==> src/rtl/muldiv_if.sv <==
// muldiv_if: start/busy/done handshake, operand bus, MTHI/MTLO write port and HI/LO read-out for muldiv_ctrl
//   master: drives start, op, a, b, hi_we, lo_we, wdata; observes busy, done, hi, lo
//   slave : the sequencer side (muldiv_ctrl)
interface muldiv_if #(parameter int WIDTH = 32);
    logic             start;
    logic [1:0]       op;
    logic [WIDTH-1:0] a;
    logic [WIDTH-1:0] b;
    logic             hi_we;
    logic             lo_we;
    logic [WIDTH-1:0] wdata;
    logic             busy;
    logic             done;
    logic [WIDTH-1:0] hi;
    logic [WIDTH-1:0] lo;
    modport master (output start, op, a, b, hi_we, lo_we, wdata, input busy, done, hi, lo);
    modport slave  (input start, op, a, b, hi_we, lo_we, wdata, output busy, done, hi, lo);
endinterface

==> src/rtl/muldiv_ctrl.sv <==
// muldiv_ctrl: iterative MULT/MULTU/DIV/DIVU sequencer owning the HI/LO pair
//   clk    : rising-edge clock
//   rst_n  : asynchronous active-low reset
//   bus_if : muldiv_if.slave -- start/op/a/b request, hi_we/lo_we/wdata MTHI/MTLO port,
//            busy (pipeline stall), done (one-cycle pulse), hi/lo register outputs
//   op     : 00 MULTU, 01 MULT, 10 DIVU, 11 DIV
//   Build option MULDIV_DIV_EN: when defined the restoring divider is compiled in; when
//   undefined, starts with op[1]=1 are ignored and only multiplies run.
module muldiv_ctrl #(
    parameter int WIDTH = 32
) (
    input logic     clk,
    input logic     rst_n,
    muldiv_if.slave bus_if
);
    localparam int CW = $clog2(WIDTH);
    localparam logic [CW-1:0] LAST = CW'(WIDTH - 1);

    typedef enum logic [1:0] {IDLE, RUN, FIX} state_t;

    state_t             state_q, state_d;
    logic [CW-1:0]      cnt_q, cnt_d;
    logic [2*WIDTH-1:0] acc_q, acc_d;
    logic [WIDTH-1:0]   opnd_q, opnd_d;
    logic [WIDTH-1:0]   hi_q, hi_d;
    logic [WIDTH-1:0]   lo_q, lo_d;
    logic               neg_q, neg_d;
    logic               done_q, done_d;

    logic               accept;
    logic               b_zero;
    logic [WIDTH-1:0]   a_mag;
    logic [WIDTH-1:0]   b_mag;
    logic [WIDTH:0]     msum;
    logic [2*WIDTH-1:0] mul_step;
    logic [2*WIDTH-1:0] prod;

    // Signed ops use two's-complement magnitudes; the most-negative value maps to itself,
    // which is still the correct unsigned magnitude.
    assign a_mag  = (bus_if.op[0] && bus_if.a[WIDTH-1]) ? -bus_if.a : bus_if.a;
    assign b_mag  = (bus_if.op[0] && bus_if.b[WIDTH-1]) ? -bus_if.b : bus_if.b;
    assign b_zero = bus_if.b == '0;

    // Shift-add: multiplier sits in the low half of acc and is consumed LSB first.
    assign msum     = {1'b0, acc_q[2*WIDTH-1:WIDTH]} + (acc_q[0] ? {1'b0, opnd_q} : '0);
    assign mul_step = {msum, acc_q[WIDTH-1:1]};
    assign prod     = neg_q ? -acc_q : acc_q;

`ifdef MULDIV_DIV_EN
    logic             div_q, div_d;
    logic             rneg_q, rneg_d;
    logic [WIDTH-1:0] rem_q, rem_d;
    logic [WIDTH:0]   shl;
    logic [WIDTH-1:0] diff;
    logic             qbit;

    assign accept = bus_if.start;
    // Restoring step: the dividend shifts out of acc's low half MSB first while quotient
    // bits shift in behind it. A successful subtract always leaves less than the divisor,
    // so WIDTH bits hold the difference.
    assign shl  = {rem_q, acc_q[WIDTH-1]};
    assign qbit = shl >= {1'b0, opnd_q};
    assign diff = WIDTH'(shl - {1'b0, opnd_q});
`else
    assign accept = bus_if.start && !bus_if.op[1];
`endif

    always_ff @(posedge clk or negedge rst_n) begin
        if (!rst_n) begin
            state_q <= IDLE;
            cnt_q   <= '0;
            acc_q   <= '0;
            opnd_q  <= '0;
            hi_q    <= '0;
            lo_q    <= '0;
            neg_q   <= 1'b0;
            done_q  <= 1'b0;
`ifdef MULDIV_DIV_EN
            div_q   <= 1'b0;
            rneg_q  <= 1'b0;
            rem_q   <= '0;
`endif
        end else begin
            state_q <= state_d;
            cnt_q   <= cnt_d;
            acc_q   <= acc_d;
            opnd_q  <= opnd_d;
            hi_q    <= hi_d;
            lo_q    <= lo_d;
            neg_q   <= neg_d;
            done_q  <= done_d;
`ifdef MULDIV_DIV_EN
            div_q   <= div_d;
            rneg_q  <= rneg_d;
            rem_q   <= rem_d;
`endif
        end
    end

    always_comb begin
        state_d = state_q;
        cnt_d   = cnt_q;
        acc_d   = acc_q;
        opnd_d  = opnd_q;
        hi_d    = hi_q;
        lo_d    = lo_q;
        neg_d   = neg_q;
        done_d  = 1'b0;
`ifdef MULDIV_DIV_EN
        div_d   = div_q;
        rneg_d  = rneg_q;
        rem_d   = rem_q;
`endif
        unique case (state_q)
            IDLE: begin
                if (!bus_if.start) begin
                    if (bus_if.hi_we) hi_d = bus_if.wdata;
                    if (bus_if.lo_we) lo_d = bus_if.wdata;
                end
                if (accept) begin
                    state_d = RUN;
                    cnt_d   = '0;
                    // Divide by zero keeps the all-ones quotient unsigned.
                    neg_d   = bus_if.op[0] && (bus_if.a[WIDTH-1] ^ bus_if.b[WIDTH-1])
                              && !(bus_if.op[1] && b_zero);
                    opnd_d  = bus_if.op[1] ? b_mag : a_mag;
                    acc_d   = {{WIDTH{1'b0}}, bus_if.op[1] ? a_mag : b_mag};
`ifdef MULDIV_DIV_EN
                    div_d   = bus_if.op[1];
                    // Remainder follows the dividend sign; with b=0 this restores the original a.
                    rneg_d  = bus_if.op == 2'b11 && bus_if.a[WIDTH-1];
                    rem_d   = '0;
`endif
                end
            end
            RUN: begin
                cnt_d   = cnt_q + 1'b1;
                state_d = cnt_q == LAST ? FIX : RUN;
`ifdef MULDIV_DIV_EN
                if (div_q) begin
                    rem_d              = qbit ? diff : shl[WIDTH-1:0];
                    acc_d[WIDTH-1:0]   = {acc_q[WIDTH-2:0], qbit};
                end else begin
                    acc_d = mul_step;
                end
`else
                acc_d = mul_step;
`endif
            end
            FIX: begin
                state_d = IDLE;
                done_d  = 1'b1;
`ifdef MULDIV_DIV_EN
                hi_d = div_q ? (rneg_q ? -rem_q : rem_q) : prod[2*WIDTH-1:WIDTH];
                lo_d = div_q ? (neg_q ? -acc_q[WIDTH-1:0] : acc_q[WIDTH-1:0]) : prod[WIDTH-1:0];
`else
                hi_d = prod[2*WIDTH-1:WIDTH];
                lo_d = prod[WIDTH-1:0];
`endif
            end
            default: state_d = IDLE;
        endcase
    end

    assign bus_if.busy = state_q != IDLE;
    assign bus_if.done = done_q;
    assign bus_if.hi   = hi_q;
    assign bus_if.lo   = lo_q;
endmodule
==> src/flat_wrapper.sv <==
// flat-port wrapper written by rule: the top's interface ports become plain ports
module muldiv_ctrl_flat 
#(
    parameter int WIDTH = 32
)
  (clk, rst_n, bus_if_start, bus_if_op, bus_if_a, bus_if_b, bus_if_hi_we, bus_if_lo_we, bus_if_wdata, bus_if_busy, bus_if_done, bus_if_hi, bus_if_lo);
  muldiv_if #(.WIDTH(WIDTH)) bus_if_i ();
  input logic clk;
  input logic rst_n;
  input wire logic [$bits(bus_if_i.start)-1:0] bus_if_start;
  input wire logic [$bits(bus_if_i.op)-1:0] bus_if_op;
  input wire logic [$bits(bus_if_i.a)-1:0] bus_if_a;
  input wire logic [$bits(bus_if_i.b)-1:0] bus_if_b;
  input wire logic [$bits(bus_if_i.hi_we)-1:0] bus_if_hi_we;
  input wire logic [$bits(bus_if_i.lo_we)-1:0] bus_if_lo_we;
  input wire logic [$bits(bus_if_i.wdata)-1:0] bus_if_wdata;
  output wire logic [$bits(bus_if_i.busy)-1:0] bus_if_busy;
  output wire logic [$bits(bus_if_i.done)-1:0] bus_if_done;
  output wire logic [$bits(bus_if_i.hi)-1:0] bus_if_hi;
  output wire logic [$bits(bus_if_i.lo)-1:0] bus_if_lo;
  assign bus_if_i.start = bus_if_start;
  assign bus_if_i.op = bus_if_op;
  assign bus_if_i.a = bus_if_a;
  assign bus_if_i.b = bus_if_b;
  assign bus_if_i.hi_we = bus_if_hi_we;
  assign bus_if_i.lo_we = bus_if_lo_we;
  assign bus_if_i.wdata = bus_if_wdata;
  assign bus_if_busy = bus_if_i.busy;
  assign bus_if_done = bus_if_i.done;
  assign bus_if_hi = bus_if_i.hi;
  assign bus_if_lo = bus_if_i.lo;
  muldiv_ctrl #(.WIDTH(WIDTH)) u_core (.clk(clk), .rst_n(rst_n), .bus_if(bus_if_i));
endmodule
==> config.mk <==
export PLATFORM = ihp-sg13g2
export DESIGN_NAME = muldiv_ctrl_flat
export DESIGN_NICKNAME = d
export VERILOG_FILES = /design/src/rtl/muldiv_if.sv /design/src/rtl/muldiv_ctrl.sv /design/src/flat_wrapper.sv
export SDC_FILE = /design/constraint.sdc
export NUM_CORES = 1
export LEC_CHECK = 0
export ABC_CLOCK_PERIOD_IN_PS = 4500
export BUFFER_PORTS_ARGS = -buffer_cell sg13g2_buf_2
export CORE_MARGIN = 25
export CORE_UTILIZATION = 41
export DETAILED_ROUTE_END_ITERATION = 8
export SYNTH_ARGS = -nofsm -noshare
export SYNTH_HDL_FRONTEND = slang
export SYNTH_SLANG_ARGS = --single-unit
==> constraint.sdc <==
create_clock -name clk -period 4.5 [get_ports clk]
set_input_delay 0.225 -clock clk [delete_from_list [all_inputs] [get_ports clk]]
set_output_delay 0.225 -clock clk [all_outputs]
set_load 0.03 [all_outputs]
==> reports/metrics.cfg, run 1 <==
[setup_path]
critPathKind=flop to flop
cp_top_family=simple AND/OR/NAND/NOR gates
crit_top_cell=or4_1
slowest_delay_ps=290
worstPathArrival_ps=3470
crit_chain=or4_1 > nor4_2 > and4_1 > nand4_1 > nor4_2 > nand3_1 > or3_1 > or4_1 > or4_1 > or4_1 > nor4_2 > nand2b_1 > xor2_1 > a21oi_1
cp_data_required_time_ps=4750
cp-end-kind=flop
critPathBufInv=0
start_kind=flop
slowest_stage=or4_1
critPathMaxFanout=5

[power]
power_mw=7.28
leakagePower_nw=1890
peakVddDrop_mv=4.96
power_density_nw_per_um2=289

[logic_synthesis]
synth_seq_cells=169
ys_types=29
synth.top_cells.by_count=nand2_1 (235), o21ai_1 (216), dfrbpq_1 (169)
synth.most_common_cell=nand2_1
syn_inst=1580
synth_warnings=1
syn_area_sq_um=22100
yosysTopAreaCellShare_pct=37.4
seq_area_frac_synth_pct=37.4
syn_nets=1683
synth_top_area_cell=dfrbpq_1
synth.area.top_cells=dfrbpq_1 (37%), o21ai_1 (8.9%), nand2_1 (7.7%)
syn_avg_cell_area_sq_um=14.0
ys.flop_type=dfrbpq_1

[route]
ant_nets=0
drt-total-wl_mm=52.5
vias_per_cell=6.35
wl_metal2_mm=26.1
detail_route.wl_per_cell_um=29.0
dr.first_iter.drc_count=701
vias=11500
metal3_length_mm=24.4
first_pass_iters=4
wl_metal4_mm=1.97
drc=0

[grt]
grt_overflow=0
grt_util_all_layers_pct=8.52
antenna_found_initial=0
grt_max_degree=17
grt_pass1_wl_mm=79.7
grt_pass1_vias=11700

[run_status]
status=finished, violations left
violations=fanout limit

[flow_run]
cap_violations=0

[timing]
max_freq_mhz=311
setup_ws_ps=1290
worst_slew_pin_slew_ps=474
maxSlewViolCount=0
fin_setup_tns_ps=0
setup_violations=0
hold_ws_ps=72.3
fin_crit_sh_pct=71.4
rsz0062_at_grt=false
drv_fanout=1
skew_ps=25.7
slew_headroom_pct=81.1
finalCriticalPeriod_ps=3210
hold_viol=0

[finish]
utilization_pct=47.1
stdcell_count=1810
design_area_sq_um=25200
fin_nets=1906
num-fill-cells=3280
antenna-diode-count=0
syn_to_final_growth_pct=13.8
drive_gt1_share_pct=12.2

[clocking]
cts_made_buffers=49
cts_tree=built
cts_max_level=5
cts_resized=0
cts.path.max_buffers=3
path_clk_slew_ps=30
clock_sinks=169
clk_latency_ps=380
clockRootBuffer=buf_8

[place]
dpl.hpwl_mm=43.1
place_area_sq_um=23600
io_buffers=168
place_ws_ps=1320
placed_cells=1751
gp_congestion=0.570

[floorplanning]
start_util_pct=41.4
tap_cells=0
pin_count=169
die_height_um=282
die-area_sq_um=79700
core_area_sq_um=53500
rows=61
die_w_um=282

[worst_hold_path]
hp-class=primary input to flop

## area by class of cell
| cell class | instances | area, sq um | area share [%] |
|---|---|---|---|
| sequential | 169 | 8280 | 32.9 |
| timing repair buffer | 320 | 2640 | 10.5 |
| inverter | 73 | 397 | 1.58 |
| multi-input combinational | 1190 | 12300 | 48.9 |
| clock inverter | 9 | 49.0 | 0.194 |
| clock buffer | 49 | 1500 | 5.97 |
## state kept, by name (all words and copies together) (netlist names)
| register | count |
|---|---|
| u_core.opnd_q | 32 |
| u_core.bus_if.done | 1 |
| u_core.acc_q | 64 |
| u_core.bus_if.hi | 32 |
| u_core.neg_q | 1 |
| u_core.state_q | 2 |
| u_core.bus_if.lo | 32 |
| u_core.cnt_q | 5 |
## kinds of logic after synthesis
| family | Yosys count | share of synthesized area (%) |
|---|---|---|
| buffers and inverters | 221 | 6.90 |
| and+or+nand+nor | 557 | 21.3 |
| AOI/OAI and AO/OA | 382 | 16.7 |
| xor gates and xnor gates | 182 | 11.9 |
| muxes | 69 | 5.66 |
| DFF | 169 | 37.4 |
## repair_timing
action	4_1_cts	5_1_grt
endpoints found under the hold margin	0	3
hold buffers	0	1
setup buffers	0	0
## worst reg2reg max path: stages (launching register included)
cell and delay [ps]:
dfrbpq_1 220, or4_1 290, nor4_2 220, and4_1 230
nand4_1 230, nor4_2 250, nand3_1 260, or3_1 220
or4_1 240, or4_1 280, or4_1 270, nor4_2 100
nand2b_1 100, xor2_1 110, a21oi_1 70
## power breakdown
| group | switching, mW | internal, mW |
|---|---|---|
| Sequential | 0.428 | 2.82 |
| Combinational | 1.44 | 1.02 |
| Clock | 0.518 | 1.06 |
| Total | 2.39 | 4.90 |
## layout by cell type, fill, tap and decap left out, drive strengths merged
cell type | Yosys | routed
a21o | 8 | 8
a21oi | 68 | 68
a221oi | 14 | 14
a22oi | 76 | 76
and2 | 20 | 20
and3 | 7 | 7
and4 | 5 | 5
buf | 148 | 368
dfrbpq | 169 | 169
dlygate4sd3 | 0 | 1
inv | 73 | 82
mux2 | 69 | 69
nand2 | 235 | 235
nand2b | 28 | 28
nand3 | 27 | 27
nand3b | 5 | 5
nand4 | 10 | 10
nor2 | 93 | 93
nor2b | 26 | 26
nor3 | 24 | 24
nor4 | 19 | 19
o21ai | 216 | 216
or2 | 37 | 37
or3 | 10 | 10
or4 | 11 | 11
xnor2 | 85 | 85
xor2 | 97 | 97
## path summary, 6_finish.rpt
kind | cells past startpoint | slack [ps] | end | start
max in group asynchronous | 7 | 2880 | u_core.bus_if.lo[20]$_DFFE_PN0P_ | rst_n
worst max register to register | 14 | 1290 | u_core.bus_if.hi[31]$_DFFE_PN0P_ | u_core.acc_q[1]$_DFFE_PN0P_
worst max-delay path | 14 | 1290 | u_core.bus_if.hi[31]$_DFFE_PN0P_ | u_core.acc_q[1]$_DFFE_PN0P_
worst min-delay path | 3 | 70 | u_core.opnd_q[30]$_DFFE_PN0P_ | bus_if_a[30]
min in group asynchronous | 2 | 440 | u_core.acc_q[56]$_DFFE_PN0P_ | rst_n
worst min register to register | 2 | 290 | u_core.cnt_q[4]$_DFFE_PN0P_ | u_core.cnt_q[4]$_DFFE_PN0P_
## metal layers
layer,track usage [%],part of all wire [%],up-vias
Metal5,0,0.065,-
Metal2,20.1,50,5325
Metal1,-,-,5906
Metal3,14.2,46,259
Metal4,0.309,3.8,2
No activity file was read; power rests on OpenSTA's default activity.
==> inputs of run 2 (changes only) <==
ABC_CLOCK_PERIOD_IN_PS = 3100   (was 4500)
clock period = 3.1 ns   (was 4.5 ns; I/O delays follow)
==> reports/metrics.cfg, run 2 (synthesis gave the netlist of run 1 again) <==
[timing]
setup_violations=0  ; unchanged
maxSlewViolCount=0  ; unchanged
fin_crit_sh_pct=94.2  ; was 71.4%
finalCriticalPeriod_ps=2920  ; was 3210 ps
slew_headroom_pct=79.6  ; was 81.1%
rsz0062_at_grt=false  ; unchanged
drv_fanout=1  ; unchanged
hold_viol=0  ; unchanged
skew_ps=9.39  ; was 25.7 ps
max_freq_mhz=342  ; was 311 MHz
fin_setup_tns_ps=0  ; unchanged
worst_slew_pin_slew_ps=512  ; was 474 ps

[setup_path]
worstPathArrival_ps=3170  ; was 3470 ps
critPathKind=flop to flop  ; unchanged
cp_data_required_time_ps=3350  ; was 4750 ps
endpoint=u_core.bus_if.hi[31]$_DFFE_PN0P_  ; unchanged
cp-startpoint=u_core.acc_q[1]$_DFFE_PN0P_  ; unchanged
critPathMaxFanout=5  ; unchanged
rr_startpoint=u_core.acc_q[1]$_DFFE_PN0P_  ; unchanged
reg2reg_to=u_core.bus_if.hi[31]$_DFFE_PN0P_  ; unchanged
start_kind=flop  ; unchanged
cp-end-kind=flop  ; unchanged
reg2reg_slack_ps=180  ; was 1290 ps
ff2ff_path_depth=14  ; unchanged

[finish]
fin_nets=1932  ; was 1906
multi_input_area_sq_um=12300  ; about the same
syn_to_final_growth_pct=14.9  ; was 13.8%
final_common_cell=nand2_1  ; unchanged
largest-register=u_core.acc_q  ; unchanged
num-fill-cells=3201  ; was 3280
stdcell_count=1836  ; was 1810
antenna-diode-count=0  ; unchanged
largest_reg_flops=64  ; unchanged
seq_area_sq_um=8280  ; unchanged
layout_common_cells=nand2_1 (235), o21ai_1 (216), buf_2 (175), dfrbpq_1 (169), buf_1 (166)  ; was nand2_1 (235), o21ai_1 (216), dfrbpq_1 (169), buf_2 (168), buf_1 (151)
drive_gt1_share_pct=12.5  ; was 12.2%

[clocking]
cts_tree=built  ; unchanged
clock_sinks=169  ; unchanged
clockRootBuffer=buf_8  ; unchanged
cts.path.max_buffers=3  ; unchanged
clk_latency_ps=370  ; was 380 ps
cts_made_buffers=49  ; unchanged
cts_max_level=5  ; unchanged
path_clk_slew_ps=30  ; about the same

[grt]
grt_max_degree=17  ; unchanged
antenna_found_initial=0  ; unchanged
grt_pass1_vias=11600  ; was 11.7k
grt_util_all_layers_pct=8.58  ; was 8.52%
grt_overflow=0  ; unchanged
grt_pass1_wl_mm=80.7  ; was 79.7 mm

[place]
dpl.hpwl_mm=43.8  ; was 43.1 mm
placed_cells=1771  ; was 1751
gp_congestion=0.579  ; was 0.570
io_buffers=168  ; unchanged

[floorplanning]
die_height_um=282  ; unchanged
die_w_um=282  ; unchanged
rows=61  ; unchanged
core_area_sq_um=53500  ; unchanged
start_util_pct=41.4  ; unchanged
pin_count=169  ; unchanged
tap_cells=0  ; unchanged
die-area_sq_um=79700  ; unchanged

[route]
detail_route.wl_per_cell_um=29.0  ; about the same
drt-total-wl_mm=53.2  ; was 52.5 mm
drc=0  ; unchanged
first_pass_iters=5  ; was 4
dr.first_iter.drc_count=845  ; was 701
vias=11500  ; about the same
vias_per_cell=6.25  ; was 6.35
ant_nets=0  ; unchanged

[worst_hold_path]
hp-class=primary input to flop  ; unchanged

[run_status]
violations=fanout limit  ; unchanged
status=finished, violations left  ; unchanged

[power]
leakagePower_nw=1890  ; about the same
power_density_nw_per_um2=418  ; was 289 nW/um^2
peakVddDrop_mv=5.52  ; was 4.96 mV

[flow_run]
cap_violations=0  ; unchanged

run 2: cell types whose count changed in the layout (fill, tap and decap cells not counted), sizes merged:
cell,before,now
dlygate4sd3,1,4
buf,368,391
run 2: per-stage QoR:
step           hold slack (ps)  utilization [%]  instance area, sq um  worst slack (ps)  power (mW)
2_1_floorplan              252                -                 22100               273        7.17
3_5_place_dp               292             44.5                 23800               115        8.32
5_1_grt                   3.99             47.6                 25400              3.80        11.2
4_1_cts                  0.324             47.5                 25400               118        10.6
6_report                  16.4             47.6                 25400               179        10.6
3_3_place_gp               278             44.5                 23800               203        8.26
run 2: area by class of cell:
class,instances,share of cell area [%]
inverter,73,1.56
sequential,169,32.5
clock inverter,9,0.193
timing repair buffer,346,11.3
clock buffer,49,5.91
multi-input combinational,1190,48.5
run 2: critical path, cell delays in order (launching register included):
cell	delay (ps)
dfrbpq_1	200
or4_1	300
nor4_2	170
and4_1	220
nand4_1	170
nor4_2	200
nand3_1	180
or3_1	200
or4_1	240
or4_1	270
or4_1	260
nor4_2	110
nand2b_1	110
xor2_1	110
a21oi_1	70
run 2: report_power, final:
part / switching [mW] / internal [mW] / total [mW]
registers: 0.623 / 4.09 / 4.72
logic: 2.12 / 1.50 / 3.62
clock network: 0.753 / 1.54 / 2.29
run 2: worst min-delay path by stage:
stage	start	endpoint	slack (ps)	cells past startpoint
2_1_floorplan	rst_n	u_core.acc_q[0]$_DFFE_PN0P_	250	0
3_3_place_gp	u_core.cnt_q[4]$_DFFE_PN0P_	u_core.cnt_q[4]$_DFFE_PN0P_	280	2
3_5_place_dp	u_core.cnt_q[4]$_DFFE_PN0P_	u_core.cnt_q[4]$_DFFE_PN0P_	290	2
4_1_cts	bus_if_a[14]	u_core.opnd_q[14]$_DFFE_PN0P_	0.3	3
5_1_grt	bus_if_a[13]	u_core.opnd_q[13]$_DFFE_PN0P_	4	3
6_report	bus_if_a[6]	u_core.opnd_q[6]$_DFFE_PN0P_	20	3
run 2: repair_timing:
action                     in CTS  in global routing
hold endpoints to repair        4                  0
gates resized for setup         0                  1
setup endpoints to repair       0                  5
setup buffers                   0                  3
hold buffers                    4                  0
run 2: layer usage:
layer / track usage [%] / vias up / wire length [um] / share of wire [%]
Metal1: - / 5965 / - / -
Metal5: 0 / - / 1 / 0.0019
Metal3: 14.0 / 293 / 24400 / 46
Metal4: 0.624 / 2 / 2530 / 4.7
Metal2: 20.3 / 5224 / 26300 / 49
==> inputs of run 3 (changes only) <==
REMOVE_ABC_BUFFERS = 1   (was unset)
==> reports/metrics.cfg, run 3 (synthesis gave the netlist of run 1 again) <==
[run_status]
status=finished, violations left  ; unchanged
violations=fanout limit  ; unchanged

[timing]
worst_slew_pin_slew_ps=609  ; was 512 ps
finalCriticalPeriod_ps=2880  ; was 2920 ps
skew_ps=6.59  ; was 9.39 ps
drv_fanout=1  ; unchanged
max_freq_mhz=347  ; was 342 MHz
setup_violations=0  ; unchanged
fin_crit_sh_pct=92.8  ; was 94.2%
fin_setup_tns_ps=0  ; unchanged
hold_ws_ps=18.4  ; was 16.4 ps
setup_ws_ps=222  ; was 179 ps
hold_viol=0  ; unchanged
rsz0062_at_grt=true  ; was false
maxSlewViolCount=0  ; unchanged
slew_headroom_pct=75.7  ; was 79.6%

[clocking]
path_clk_slew_ps=30  ; about the same
cts.path.max_buffers=3  ; unchanged
clock_sinks=169  ; unchanged
cts_max_level=5  ; unchanged
cts_made_buffers=49  ; unchanged
cts_tree=built  ; unchanged
clockRootBuffer=buf_8  ; unchanged
clk_latency_ps=370  ; about the same

[place]
dpl.hpwl_mm=43.2  ; was 43.8 mm
place_area_sq_um=23700  ; was 23800 sq um
placed_cells=1763  ; was 1771
gp_congestion=0.580  ; was 0.579
place_ws_ps=149  ; was 115 ps
io_buffers=168  ; unchanged

[worst_hold_path]
hp-class=primary input to flop  ; unchanged

[route]
metal3_length_mm=24.3  ; was 24.4 mm
drt-total-wl_mm=53.0  ; was 53.2 mm
wl_metal2_mm=27.5  ; was 26.3 mm
detail_route.wl_per_cell_um=29.0  ; about the same
drc=0  ; unchanged
ant_nets=0  ; unchanged
wl_metal4_mm=1.18  ; was 2.53 mm
vias=11500  ; about the same
vias_per_cell=6.28  ; was 6.25
dr.first_iter.drc_count=613  ; was 845
first_pass_iters=5  ; unchanged

[setup_path]
cp_top_family=simple AND/OR/NAND/NOR gates  ; unchanged
slowest_delay_ps=270  ; was 300 ps
worstPathArrival_ps=3120  ; was 3170 ps
critPathBufInv=0  ; unchanged
cp-end-kind=flop  ; unchanged
start_kind=flop  ; unchanged
cp_data_required_time_ps=3340  ; was 3350 ps
critPathMaxFanout=5  ; unchanged
slowest_stage=or4_1  ; unchanged
crit_top_cell=or4_1  ; unchanged
critPathKind=flop to flop  ; unchanged
crit_chain=or4_1 > nor4_2 > and4_1 > nand4_1 > nor4_2 > nand3_1 > or3_1 > or4_1 > or4_1 > or4_1 > nor4_2 > nand2b_1 > xor2_1 > a21oi_1  ; unchanged

[floorplanning]
die_w_um=282  ; unchanged
core_area_sq_um=53500  ; unchanged
rows=61  ; unchanged
die_height_um=282  ; unchanged
die-area_sq_um=79700  ; unchanged
start_util_pct=41.4  ; unchanged
tap_cells=0  ; unchanged
pin_count=169  ; unchanged

[finish]
largest_reg_flops=64  ; unchanged
syn_to_final_growth_pct=14.6  ; was 14.9%
stdcell_count=1828  ; was 1836
largest-register=u_core.acc_q  ; unchanged
drive_gt1_share_pct=12.4  ; was 12.5%
antenna-diode-count=0  ; unchanged
final_common_cell=nand2_1  ; unchanged
design_area_sq_um=25400  ; about the same
layout_common_cells=nand2_1 (235), o21ai_1 (216), buf_2 (171), dfrbpq_1 (169), buf_1 (162)  ; was nand2_1 (235), o21ai_1 (216), buf_2 (175), dfrbpq_1 (169), buf_1 (166)
fin_nets=1924  ; was 1932

[grt]
grt_pass1_wl_mm=80.0  ; was 80.7 mm
antenna_found_initial=0  ; unchanged
grt_util_all_layers_pct=8.50  ; was 8.58%
grt_overflow=0  ; unchanged
grt_max_degree=17  ; unchanged
grt_pass1_vias=11500  ; was 11.6k

[power]
leakagePower_nw=1890  ; about the same
p_int_mw=7.12  ; was 7.13 mW
peakVddDrop_mv=7.81  ; was 5.52 mV
p_sw_mw=3.46  ; was 3.49 mW
p_comb_share_pct=33.8  ; was 34.1%
sequentialPowerShare_pct=44.5  ; was 44.4%
power_density_nw_per_um2=417  ; was 418 nW/um^2
power.share.clock_pct=21.7  ; was 21.6%
switching_share_pct=32.7  ; was 32.9%

[flow_run]
cap_violations=0  ; unchanged

[run 3: cell types whose count changed in the layout (fill, tap and decap cells not counted)]
cell,change
nor4_2,-1
dlygate4sd3_1,-1
buf_1,-4
buf_2,-4
a21oi_1,-1
nor4_1,+1
a21oi_2,+1
buf_4,+1
[run 3: metrics by stage]
step / util, % / total power [mW]
final: 47.4 / 10.6
after global routing: 47.4 / 11.1
after CTS: 47.4 / 10.6
after detailed placement: 44.4 / 8.26
after global placement: 44.4 / 8.21
after floorplan: - / 7.03
[run 3: repair_timing]
item | CTS | global route
hold buffers | 3 | 0
endpoints found under the setup margin | 0 | 9
setup buffers | 0 | 4
endpoints found under the hold margin | 3 | 0
gates resized for setup | 0 | 1
[run 3: layout make-up]
class | instances | area (sq um)
Fill cell | 3255 | 28100
Multi-Input combinational cell | 1190 | 12300
Sequential cell | 169 | 8280
Timing Repair Buffer | 338 | 2810
Clock buffer | 49 | 1500
Inverter | 73 | 397
Clock inverter | 9 | 49.0
[run 3: power groups by stage]
| stage | logic [mW] | clock network [mW] | registers [mW] |
|---|---|---|---|
| after floorplan | 2.07 | 0 | 4.96 |
| after global placement | 3.50 | 0 | 4.71 |
| after detailed placement | 3.53 | 0 | 4.73 |
| after CTS | 3.57 | 2.29 | 4.71 |
| after global routing | 3.94 | 2.39 | 4.80 |
| final | 3.58 | 2.29 | 4.71 |
[run 3: worst paths after layout]
path / startpoint / endpoint / slack (ps) / cells after the start
worst max-delay path: u_core.acc_q[1]$_DFFE_PN0P_ / u_core.bus_if.hi[31]$_DFFE_PN0P_ / 220 / 14
worst min-delay path: bus_if_a[4] / u_core.opnd_q[4]$_DFFE_PN0P_ / 20 / 3
worst max register to register: u_core.acc_q[1]$_DFFE_PN0P_ / u_core.bus_if.hi[31]$_DFFE_PN0P_ / 220 / 14
worst min register to register: u_core.opnd_q[20]$_DFFE_PN0P_ / u_core.opnd_q[20]$_DFFE_PN0P_ / 280 / 2
max in group asynchronous: rst_n / u_core.opnd_q[12]$_DFFE_PN0P_ / 2180 / 5
min in group asynchronous: rst_n / u_core.bus_if.lo[15]$_DFFE_PN0P_ / 160 / 2
[run 3: tightest hold or removal path, stage by stage]
cell	delay, ps
buf_2	60
xnor2_1	90
o21ai_1	50
[run 3: routing by layer]
| layer | part of all wire (%) | up-vias | track usage (%) |
|---|---|---|---|
| Metal1 | - | 5953 | - |
| Metal2 | 52 | 5317 | 20.3 |
| Metal3 | 46 | 208 | 14.3 |
| Metal4 | 2.2 | 0 | 0.0533 |
| Metal5 | 0 | - | 0 |
